**src/rtl/stopwatch_pkg.sv**
```systemverilog
// Shared stopwatch definitions: display-mode encodings and the digit and lap-entry widths.
package stopwatch_pkg;

    localparam int BCD_W = 4;
    localparam int LAP_W = 16;

    typedef enum logic [1:0] {
        MODE_LIVE   = 2'b00,
        MODE_FROZEN = 2'b01,
        MODE_RECALL = 2'b10
    } mode_t;

endpackage

```
**src/rtl/lap_regfile.sv**
```systemverilog
// Lap storage: DEPTH x LAP_W register array, one synchronous write port, one combinational read port.
module lap_regfile
    import stopwatch_pkg::*;
#(
    parameter int DEPTH = 4,
    parameter int PTR_W = 2
) (
    input  logic             clk,
    input  logic             we,
    input  logic [PTR_W-1:0] waddr,
    input  logic [LAP_W-1:0] wdata,
    input  logic [PTR_W-1:0] raddr,
    output logic [LAP_W-1:0] rdata
);

    // Contents are meaningless until counted valid by the parent, so no reset.
    logic [LAP_W-1:0] mem [DEPTH];

    always_ff @(posedge clk) begin
        if (we) begin
            mem[waddr] <= wdata;
        end
    end

    assign rdata = mem[raddr];

endmodule

```
**src/rtl/lap_recall_buffer.sv**
```systemverilog
// Lap capture / freeze / recall stage between time_core and display_mux.
// Build option: define LAP_OVERWRITE_EN to let a lap on a full buffer overwrite the oldest entry.
module lap_recall_buffer
    import stopwatch_pkg::*;
#(
    parameter int DEPTH      = 4,
    parameter int PTR_W      = 2,
    parameter int HOLD_TICKS = 3
) (
    input  logic             clk,
    input  logic             rst,
    input  logic             tick_1hz,
    input  logic             lap_pulse,
    input  logic             recall_pulse,
    input  logic             clear_pulse,
    input  logic [BCD_W-1:0] mt_in,
    input  logic [BCD_W-1:0] mo_in,
    input  logic [BCD_W-1:0] st_in,
    input  logic [BCD_W-1:0] so_in,
    output logic [BCD_W-1:0] mt_out,
    output logic [BCD_W-1:0] mo_out,
    output logic [BCD_W-1:0] st_out,
    output logic [BCD_W-1:0] so_out,
    output logic [PTR_W:0]   lap_count,
    output logic [PTR_W-1:0] recall_idx,
    output logic [1:0]       mode,
    output logic             buf_full
);

`ifdef LAP_OVERWRITE_EN
    localparam bit OVERWRITE = 1'b1;
`else
    localparam bit OVERWRITE = 1'b0;
`endif

    localparam int HOLD_W = $clog2(HOLD_TICKS + 1);
    localparam logic [HOLD_W-1:0] HOLD_LOAD = HOLD_W'(HOLD_TICKS);
    localparam logic [HOLD_W-1:0] HOLD_ONE  = HOLD_W'(1);
    localparam logic [PTR_W:0]    CNT_FULL  = (PTR_W + 1)'(DEPTH);
    localparam logic [PTR_W:0]    CNT_ONE   = (PTR_W + 1)'(1);
    localparam logic [PTR_W-1:0]  PTR_ONE   = PTR_W'(1);

    mode_t             mode_q, mode_n;
    logic [HOLD_W-1:0] hold_q, hold_n;
    logic [PTR_W:0]    count_q, count_n;
    logic [PTR_W-1:0]  idx_q, idx_n;
    logic [PTR_W-1:0]  wr_ptr_q, wr_ptr_n;
    logic              we;
    logic              overwrite;
    logic              full_q;
    logic [LAP_W-1:0]  live_word;
    logic [LAP_W-1:0]  rd_word;
    logic [LAP_W-1:0]  shown_word;
    logic [LAP_W-1:0]  disp_n;
    logic [PTR_W-1:0]  raddr;

    assign full_q    = (count_q == CNT_FULL);
    assign live_word = {mt_in, mo_in, st_in, so_in};

    always_comb begin
        mode_n    = mode_q;
        hold_n    = hold_q;
        count_n   = count_q;
        idx_n     = idx_q;
        wr_ptr_n  = wr_ptr_q;
        we        = 1'b0;
        overwrite = 1'b0;

        if (clear_pulse) begin
            mode_n  = MODE_LIVE;
            hold_n  = '0;
            count_n = '0;
            idx_n   = '0;
        end else if (lap_pulse) begin
            if (!full_q) begin
                we      = 1'b1;
                count_n = count_q + CNT_ONE;
            end else if (OVERWRITE) begin
                we        = 1'b1;
                overwrite = 1'b1;
            end
            if (we) begin
                wr_ptr_n = wr_ptr_q + PTR_ONE;
                if (mode_q == MODE_RECALL) begin
                    // Keep pointing at the same lap after the oldest one slides out.
                    if (overwrite && idx_q != '0) begin
                        idx_n = idx_q - PTR_ONE;
                    end
                end else begin
                    mode_n = MODE_FROZEN;
                    hold_n = HOLD_LOAD;
                end
            end
        end else if (recall_pulse) begin
            if (mode_q == MODE_RECALL) begin
                if ({1'b0, idx_q} == count_q - CNT_ONE) begin
                    mode_n = MODE_LIVE;
                    idx_n  = '0;
                end else begin
                    idx_n = idx_q + PTR_ONE;
                end
            end else if (count_q != '0) begin
                mode_n = MODE_RECALL;
                idx_n  = '0;
                hold_n = '0;
            end
        end else if (tick_1hz && mode_q == MODE_FROZEN) begin
            if (hold_q <= HOLD_ONE) begin
                mode_n = MODE_LIVE;
                hold_n = '0;
            end else begin
                hold_n = hold_q - HOLD_ONE;
            end
        end
    end

    // The display register follows the next state, so the read address is built from
    // next-state pointers; an entry written this same cycle is forwarded from the inputs.
    always_comb begin
        if (mode_n == MODE_RECALL) begin
            raddr = wr_ptr_n - count_n[PTR_W-1:0] + idx_n;
        end else begin
            raddr = wr_ptr_n - PTR_ONE;
        end
    end

    assign shown_word = (we && raddr == wr_ptr_q) ? live_word : rd_word;
    assign disp_n     = (mode_n == MODE_LIVE) ? live_word : shown_word;

    lap_regfile #(
        .DEPTH (DEPTH),
        .PTR_W (PTR_W)
    ) u_regfile (
        .clk   (clk),
        .we    (we),
        .waddr (wr_ptr_q),
        .wdata (live_word),
        .raddr (raddr),
        .rdata (rd_word)
    );

    always_ff @(posedge clk) begin
        if (rst) begin
            mode_q     <= MODE_LIVE;
            hold_q     <= '0;
            count_q    <= '0;
            idx_q      <= '0;
            wr_ptr_q   <= '0;
            buf_full   <= 1'b0;
            mt_out     <= '0;
            mo_out     <= '0;
            st_out     <= '0;
            so_out     <= '0;
        end else begin
            mode_q     <= mode_n;
            hold_q     <= hold_n;
            count_q    <= count_n;
            idx_q      <= idx_n;
            wr_ptr_q   <= wr_ptr_n;
            buf_full   <= (count_n == CNT_FULL);
            mt_out     <= disp_n[15:12];
            mo_out     <= disp_n[11:8];
            st_out     <= disp_n[7:4];
            so_out     <= disp_n[3:0];
        end
    end

    assign mode       = mode_q;
    assign lap_count  = count_q;
    assign recall_idx = idx_q;

endmodule

```
**config.mk**
```make
export PLATFORM = asap7
export DESIGN_NAME = lap_recall_buffer
export DESIGN_NICKNAME = d
export VERILOG_FILES = /design/src/rtl/stopwatch_pkg.sv /design/src/rtl/lap_regfile.sv /design/src/rtl/lap_recall_buffer.sv
export SDC_FILE = /design/constraint.sdc
export NUM_CORES = 1
export LEC_CHECK = 0
export ABC_AREA = 0
export BUFFER_PORTS_ARGS = -buffer_cell BUFx3_ASAP7_75t_R
export CAP_MARGIN = 10
export CORE_ASPECT_RATIO = 0.7
export CORE_MARGIN = 1
export CORE_UTILIZATION = 32
export CORNER = TC
export DETAILED_ROUTE_END_ITERATION = 8
export PLACE_DENSITY = 0.5
export SLEW_MARGIN = 20
export SYNTH_ARGS = -nofsm -noshare
export SYNTH_HDL_FRONTEND = slang
export SYNTH_SLANG_ARGS = --single-unit
```
**constraint.sdc**
```tcl
# times in ps, capacitances in fF
create_clock -name clk -period 460 [get_ports clk]
set_clock_uncertainty 15 [all_clocks]
set_input_delay 115 -clock clk [delete_from_list [all_inputs] [get_ports clk]]
set_output_delay 115 -clock clk [all_outputs]
set_load 5 [all_outputs]
```
==> results of run 1 <==
timing repair:
item / CTS / global route
resized for setup: 2 / 0
pin swaps: 4 / 2
setup endpoints to repair: 16 / 16
setup buffers: 3 / 0
cloned: 1 / 0
final cells by class:
type	instances	area, sq um
Clock inverter	2	0.2041
Multi-Input combinational cell	351	38.86
Timing Repair Buffer	104	9.842
Clock buffer	13	2.202
Fill cell	1001	133.6
Inverter	37	1.706
Tap cell	90	2.624
Sequential cell	92	26.83
per-stage QoR:
step / setup slack (ps) / power (uW) / instances / setup TNS, ps / util, %
floorplan: -41.10 / 544.6 / 520 / -605.5 / -
global placement: -61.52 / 580.3 / 670 / -920.2 / 36.78
detailed placement: -67.52 / 582.9 / 670 / -1028 / 36.78
CTS: -8.283 / 762.0 / 689 / -76.44 / 38.11
global route: -21.85 / 781.9 / 689 / -292.2 / 38.11
finish: -9.455 / 758.0 / 689 / -84.92 / 38.11
worst paths after layout:
kind	startpoint	to	slack, ps	depth (start not counted)
setup / recovery	lap_count[1]	so_out[3]	-9	12
hold reg to reg	hold_q[1]	hold_q[1]	55	2
hold / removal	rst	recall_idx[1]	52	3
setup reg to reg	lap_count[1]	so_out[3]	-9	12
cells by family after synthesis:
group           share of synthesized area [%]
buf+inv                                 7.534
compound gates                          29.56
xor+xnor                                2.299
flops                                   37.77
simple gates                            22.83
Yosys cell counts (2+ instances only):
master,n,area (sq um)
OA211x2,24,2.799
BUFx12f,2,0.5249
AND4x1,7,0.7144
INVx1,32,1.400
OR4x1,11,1.123
BUFx6f,4,0.5832
OR2x2,7,0.6124
NAND2x1,6,0.5249
OAI21x1,3,0.3499
AO221x1,61,8.894
AO211x2,2,0.4666
XNOR2x1,2,0.3499
NOR2x1,70,6.124
NAND3x1,15,2.406
XNOR2x2,6,0.9623
AND3x1,16,1.400
OA21x2,8,0.8165
OR3x1,10,0.8748
XOR2x2,2,0.3208
AO21x1,66,5.774
INVx2,4,0.2333
OR5x1,3,0.3499
AND2x2,16,1.400
DFFHQNx1,92,26.83
OA31x2,4,0.8748
BUFx2,32,2.333
power breakdown:
group / internal [uW] / leakage, uW / switching [uW]
sequential: 323 / 0.0208 / 43.9
clock: 99.3 / 0.00338 / 83.7
combinational: 116 / 0.0478 / 91.9
per-layer routing:
metal  vias up  track usage, %  share of wire, %
M7           -               0                 0
M4          44           2.143               7.4
M3         268           12.31                44
M5           0           1.641               2.4
M6           0               0                 0
M2        2939           17.46                46
M1        2056               -                 -
critical path: stages (launching register included):
cell	delay (ps)
DFFHQNx1	57
BUFx6f	25
AND3x1	22
OR3x1	40
AND3x1	28
OR4x1	46
AND2x4	25
OA211x2	38
OR4x1	36
OA211x2	47
BUFx6f	29
NAND3x1	16
OA211x2	28
state kept, by name, summed over array words and instances (netlist names):
signal and flops:
buf_full 1, mo_out 4, lap_count 3, mt_out 4, wr_ptr_q 2, hold_q 2
u_regfile.mem 64, recall_idx 2, so_out 4, st_out 4, mode 2
==> results.cfg, run 1 <==
[sta]
setup_ws_ps = -9.455
relSlewSlack_pct = 48.67
hold_violations = 0
max_freq_ghz = 2.130
worstMarginPinSlew_ps = 164.3
rsz0062_at_grt = true
whs_ps = 51.70
setup_viol = 15
period_minus_slack_ps = 469.5
slew_violations = 0
period_share_pct = 102.1

[outcome]
status = finished, violations left
violations = setup timing

[power]
power_density_mw_per_mm2 = 9215
cellLeakagePower_uw = 0.07201
ir_drop_mv = 2.211

[synth]
postSynth.asyncResetShare_pct = 0
ys_warn_count = 1
synth-seq-cells = 92
syn_avg_cell_area_sq_um = 0.1366
ys.flop_type = DFFHQNx1
syn_nets = 542
yosysSeqAreaShare_pct = 37.77
syn_area_sq_um = 71.02
postSynthCellCount = 520
synth_cell_types = 41

[clock_tree]
numCtsBuffers = 9
cts_tree = built
cts_root_buffer = BUFx4
cts.sink_count = 92
hold_buffers = 0
clk_path_buf_depth = 2
h-tree-depth = 3
clk_latency_ps = 66
clk_pin_slew_ps = 28

[final_layout]
mostFrequentLayoutCell = DFFHQNx1
layout.nets = 617
syn_to_final_growth_pct = 15.83
antenna_cells = 0
fin_area_sq_um = 82.26
layout_common_cells = DFFHQNx1, BUFx3, NOR2x1
layout-drive-gt1-share_pct = 33.22

[placed_design]
io_buffers = 45
placed_area_sq_um = 79.39
gp_congestion = 0.5923
hpwl_um = 1105

[floorplanning]
die_w_um = 19.81
die_area_sq_um = 286.5
ioPinCount = 46
dieHeight_um = 14.46
coreArea_sq_um = 215.9
rows = 45
initial_core_util_pct = 32.90

[global_routing]
grt_pass1_wl_um = 2511
overflow = 0
grt_max_degree = 33
grt_usage_pct = 6.868
grt_pass1_vias = 4906

[detailed_routing]
post-route-drc-count = 0
m3_length_um = 707
drtIter0Drc = 133
vias = 5307
routed_wl_um = 1599
wl_per_cell_um = 2.321
ant_nets = 0
first_pass_iters = 6
m4_length_um = 118
wl_m2_um = 735
viasPerCell = 7.702

[critical_path]
arrival_ps = 509
crit_path_max_fanout = 10
start_kind = flip-flop
path_class = flip-flop to flip-flop
critPathRequiredTime_ps = 499
cp-end-kind = flip-flop

[min_path]
hold_path.class = input port to flip-flop

[job]
max_cap_viol_count = 0
Power figures use the tool's default switching activity.
==> run 2, diff against run 1 <==
Settings changed: CORE_UTILIZATION 32 to 60, PLACE_DENSITY 0.5 to 0.8, SYNTH_HIERARCHICAL set to 1, SYNTH_MINIMUM_KEEP_SIZE set to 0.
Clock period 460 ps to 490 ps, I/O delays scaled along.
==> run 2 against run 1 <==
  * The flow now finishes without violations
  * Register-to-register slack improved by 16 ps
  * Combinational power shrank 3%
  * Clock-buffer cell count is 1 higher
  * Fmax shrank 2.9%
  * Core utilization is 33 points higher
  * Via count down 4.9%
  * Design area shrank 5.1%
  * Non-clock buffer count fell by 18
  * Largest cell class unchanged
==> results.cfg, run 2 <==
[outcome]
status = finished clean

[detailed_routing]
first_pass_iters = 4
ant_nets = 0
wl_per_cell_um = 2.028
routed_wl_um = 1385
post-route-drc-count = 0
viasPerCell = 7.388
vias = 5046
drtIter0Drc = 152

[synth]
syn_nets = 576
yosysTopAreaCell = DFFHQNx1
yosysSeqAreaShare_pct = 39.01
syn_area_sq_um = 68.77
synth_top_area_share_pct = 39.01
synth_cell_types = 36
synth_top_cells_by_count = DFFHQNx1, INVx1, AO21x1, OA21x2, NAND2x1
syn_avg_cell_area_sq_um = 0.1241
synth.area.top_cells = DFFHQNx1, OA21x2, AO21x1
ys.flop_type = DFFHQNx1
ys_warn_count = 33
postSynth.asyncResetShare_pct = 0
synth-seq-cells = 92
postSynthCellCount = 554
yosysMostFrequentCell = DFFHQNx1

[floorplanning]
ioPinCount = 46
coreArea_sq_um = 110.1
rows = 32
initial_core_util_pct = 62.46
die_w_um = 14.80
dieHeight_um = 10.96
die_area_sq_um = 162.1

[clock_tree]
cts.sink_count = 92
hold_buffers = 0
clk_pin_slew_ps = 28
clk_path_buf_depth = 2
h-tree-depth = 3
numCtsBuffers = 9
clk_latency_ps = 65
cts_root_buffer = BUFx4
cts_tree = built

[critical_path]
arrival_ps = 532
cp_slowest_cell = DFFHQNx2
path_class = flip-flop to flip-flop
start_kind = flip-flop
path_cells = BUFx3, AND3x2, BUFx3, AO221x1, AO22x1, OR2x2, OR5x1, OA211x2, INVx4, BUFx24, NAND2x1, OA211x2, AO21x1, AO22x2
crit_path_max_fanout = 18
crit_family = compound AO/OA/AOI/OAI gates
path_buf_inv = 4
cp-end-kind = flip-flop
cp_slowest_stage_delay_ps = 79
critPathRequiredTime_ps = 539

[final_layout]
registers.top_by_ff_count = u_regfile/mem
layout.nets = 636
largest_register_ffs = 64
mostFrequentLayoutCell = DFFHQNx1
antenna_cells = 0
layout-drive-gt1-share_pct = 38.61
syn_to_final_growth_pct = 13.48
fin_area_sq_um = 78.05
layout_common_cells = DFFHQNx1, INVx1, BUFx3
postLayoutCoreUtil_pct = 70.88

[placed_design]
placed_area_sq_um = 74.56
io_buffers = 45
gp_congestion = 0.6167
hpwl_um = 938.2
dp_slack_ps = -39.46

[sta]
relSlewSlack_pct = 57.10
setup_viol = 0
slew_violations = 0
max_freq_ghz = 2.069
setup_tns_ps = 0
period_minus_slack_ps = 483.4
setup_ws_ps = 6.579
period_share_pct = 98.66
hold_violations = 0
rsz0062_at_grt = true
worstMarginPinSlew_ps = 137.3

[global_routing]
grt_usage_pct = 10.40
overflow = 0
grt_pass1_wl_um = 2166
grt_max_degree = 52
grt_pass1_vias = 4494

[power]
power_density_mw_per_mm2 = 8755
cellLeakagePower_uw = 0.07117
ir_drop_mv = 2.362
power_uw = 683.3

[job]
max_cap_viol_count = 0

[min_path]
hold_path.class = flip-flop to flip-flop
-- run 2: cell count changes after synthesis, moves of 10 or more --
cell / previous run / this run
AO21x1: 66 / 56
INVx1: 32 / 85
BUFx2: 32 / 15
AO221x1: 61 / 2
NOR2x1: 70 / 28
OA21x2: 8 / 53
OR3x1: 10 / 25
AO22x2: 0 / 10
NAND3x1: 15 / 0
AND2x2: 16 / 26
AND3x1: 16 / 3
NAND2x1: 6 / 34
AND4x1: 7 / 18
-- run 2: tightest hold or removal path: stages (launching register included) --
cell	delay [ps]
DFFHQNx1	51
INVx1	10
OA21x2	23
-- run 2: cell families after synthesis --
family	synth area share [%]
xor+xnor	2.141
buf+inv	11.36
simple gates	22.79
compound gates	24.70
flops	39.01
-- run 2: area by class of cell --
cell class / count / area (sq um)
Clock inverter: 2 / 0.1895
Timing Repair Buffer: 86 / 8.588
Multi-Input combinational cell: 336 / 34.28
Tap cell: 64 / 1.866
Sequential cell: 92 / 26.86
Inverter: 89 / 4.039
Fill cell: 554 / 32.06
Clock buffer: 14 / 2.231
-- run 2: metal layers --
metal	track usage, %	vias up	wire, um
M1	-	1982	-
M2	27.27	2636	566
M3	18.71	381	610
M4	2.993	45	175
M5	2.095	2	32
M6	0	0	0
M7	0	-	0
-- run 2: final timing paths --
| kind | startpoint | to | slack [ps] | depth (start not counted) |
|---|---|---|---|---|
| min | u_regfile/mem[1][2] | u_regfile/mem[1][2] | 52 | 2 |
| max | lap_count[1] | mo_out[2] | 7 | 14 |
| min reg2reg | u_regfile/mem[1][2] | u_regfile/mem[1][2] | 52 | 2 |
| max reg2reg | lap_count[1] | mo_out[2] | 7 | 14 |
-- run 2: where the power goes --
| group | switching, uW | internal, uW |
|---|---|---|
| sequential | 20.6 | 292 |
| clock | 76.9 | 91.8 |
| combinational | 91.4 | 110 |
-- run 2: stage by stage --
| step | hold slack (ps) | cells |
|---|---|---|
| floorplan | 51.07 | 554 |
| global placement | 52.06 | 662 |
| detailed placement | 52.65 | 662 |
| CTS | 52.19 | 678 |
| global route | 53.53 | 683 |
| finish | 52.22 | 683 |
-- run 2: repair_timing --
action | in CTS | in global routing
gates resized for setup | 4 | 6
setup endpoints to repair | 6 | 16
setup buffers | 0 | 3
pin swaps | 0 | 5
cloned | 0 | 2
==> run 3, diff against run 2 <==
==> constraint.sdc (replaced) <==
# times in ps, capacitances in fF
create_clock -name clk -period 490 [get_ports clk]
set_clock_uncertainty 15 [all_clocks]
set_input_delay 98 -clock clk [delete_from_list [all_inputs] [get_ports clk]]
set_output_delay 98 -clock clk [all_outputs]
set_load 5 [all_outputs]
==> run 3 against run 2 <==
  * Combinational power down 3%
  * First-iteration DRC count up 9.2%
  * Clock-buffer cell count unchanged
  * Global-route usage down 0.32 points
  * Routed wire length down 2.2%
  * Fmax down 0.70%
  * Critical path depth unchanged
  * Clock power down 15%
  * Core utilization down 1.0 points
  * Critical endpoint is now mt_out[0]
  * Largest cell class unchanged
==> results.cfg, run 3 (synthesis gave the netlist of run 2 again) <==
[min_path]
hold_path.class = input port to flip-flop

[final_layout]
syn_to_final_growth_pct = 11.81
nFillCells = 565
registers.top_by_ff_count = u_regfile/mem
multi_input_area_sq_um = 34.28
antenna_cells = 0
layout.nets = 631
layout_common_cells = DFFHQNx1, INVx1, BUFx3
register_area_sq_um = 26.84
layout-drive-gt1-share_pct = 37.79
fin_area_sq_um = 76.89
postLayoutCoreUtil_pct = 69.84
largest_register_ffs = 64
mostFrequentLayoutCell = DFFHQNx1

[global_routing]
grtUsagem4_pct = 2.618
grt.busiest_layer = M2
grt_max_degree = 52
use_m2_pct = 26.22
use_m3_pct = 18.21
grt_pass1_vias = 4445
grt_usage_pct = 10.08
grt_pass1_wl_um = 2101
overflow = 0

[detailed_routing]
drtIter0Drc = 166
ant_nets = 0
post-route-drc-count = 0
viasPerCell = 7.535
wl_per_cell_um = 1.999
first_pass_iters = 4
vias = 5109
routed_wl_um = 1355

[sta]
relSlewSlack_pct = 57.56
setup_viol = 0
period_share_pct = 99.35
period_minus_slack_ps = 486.8
setup_tns_ps = 0
hold_violations = 0
rsz0062_at_grt = true
slew_violations = 0
worstMarginPinSlew_ps = 135.8
whs_ps = 33.12
max_freq_ghz = 2.054

[placed_design]
gp_congestion = 0.6118
hpwl_um = 925.5
placed_area_sq_um = 74.21
io_buffers = 45

[power]
cellLeakagePower_uw = 0.06929
power_density_mw_per_mm2 = 8483
ir_drop_mv = 2.681

[clock_tree]
cts_tree = built
clk_latency_ps = 64
cts_root_buffer = BUFx4
cts.sink_count = 92
hold_buffers = 0
clk_pin_slew_ps = 27
numCtsBuffers = 9
clk_path_buf_depth = 2
h-tree-depth = 3

[critical_path]
cp-end-kind = flip-flop
crit_path_max_fanout = 18
arrival_ps = 534
path_class = flip-flop to flip-flop
start_kind = flip-flop
critPathRequiredTime_ps = 537

[floorplanning]
ioPinCount = 46
die_w_um = 14.80
die_area_sq_um = 162.1
dieHeight_um = 10.96
initial_core_util_pct = 62.46
coreArea_sq_um = 110.1
rows = 32

[job]
max_cap_viol_count = 0

[outcome]
status = finished clean
run 3: cell count changes in the layout (fill, tap and decap cells not counted), moves of 2 or more:
cell     before  now
NAND2x2       4    2
NAND2x1      32   34
BUFx2         0    2
BUFx6f        5    1
run 3: path summary, 6_finish.rpt:
| check | endpoint | start | slack (ps) | cells past startpoint |
|---|---|---|---|---|
| min reg2reg | u_regfile/mem[1][10] | u_regfile/mem[1][10] | 52 | 2 |
| max | mt_out[0] | lap_count[1] | 3 | 14 |
| min | lap_count[1] | rst | 33 | 2 |
| max reg2reg | mt_out[0] | lap_count[1] | 3 | 14 |
run 3: metal layers:
| layer | wire [um] | vias up |
|---|---|---|
| M5 | 34 | 0 |
| M4 | 176 | 36 |
| M7 | 0 | - |
| M6 | 0 | 0 |
| M1 | - | 1971 |
| M2 | 548 | 2697 |
| M3 | 595 | 405 |
run 3: repair_timing:
item | in CTS | in global routing
setup buffers | 0 | 1
resized for setup | 1 | 7
endpoints found under the setup margin | 8 | 16
cloned | 0 | 1
pin swaps | 0 | 2
run 3: layout make-up:
cell class | instances | area share (%)
inverter | 89 | 5.252
sequential | 92 | 34.91
tap | 64 | 2.427
clock buffer | 14 | 2.370
multi-input combinational | 336 | 44.58
clock inverter | 2 | 0.1896
timing repair buffer | 81 | 10.28
run 3: worst max-delay path, cell delays in order (launching register included):
cell      delay (ps)
DFFHQNx2          79
BUFx3             29
AND3x4            24
BUFx3             19
AO221x1           29
AO22x2            29
OR2x2             25
OR5x1             45
OA211x2           43
INVx4             15
BUFx24            27
NAND2x1           10
OA211x2           35
AO21x1            23
AO22x2            26
run 3: per-stage QoR:
step	instances	total power (uW)	worst slack, ps
after CTS	676	646.7	1.245
after global placement	660	508.2	-11.06
after detailed placement	660	510.8	-16.92
after floorplan	554	483.0	-23.56
after global routing	678	669.1	-2.694
final	678	652.3	3.173
run 3: where the power goes:
part	internal [uW]	total (uW)	switching, uW
clock network	71.2	144	72.4
logic	106	196	89.7
registers	292	312	20.0
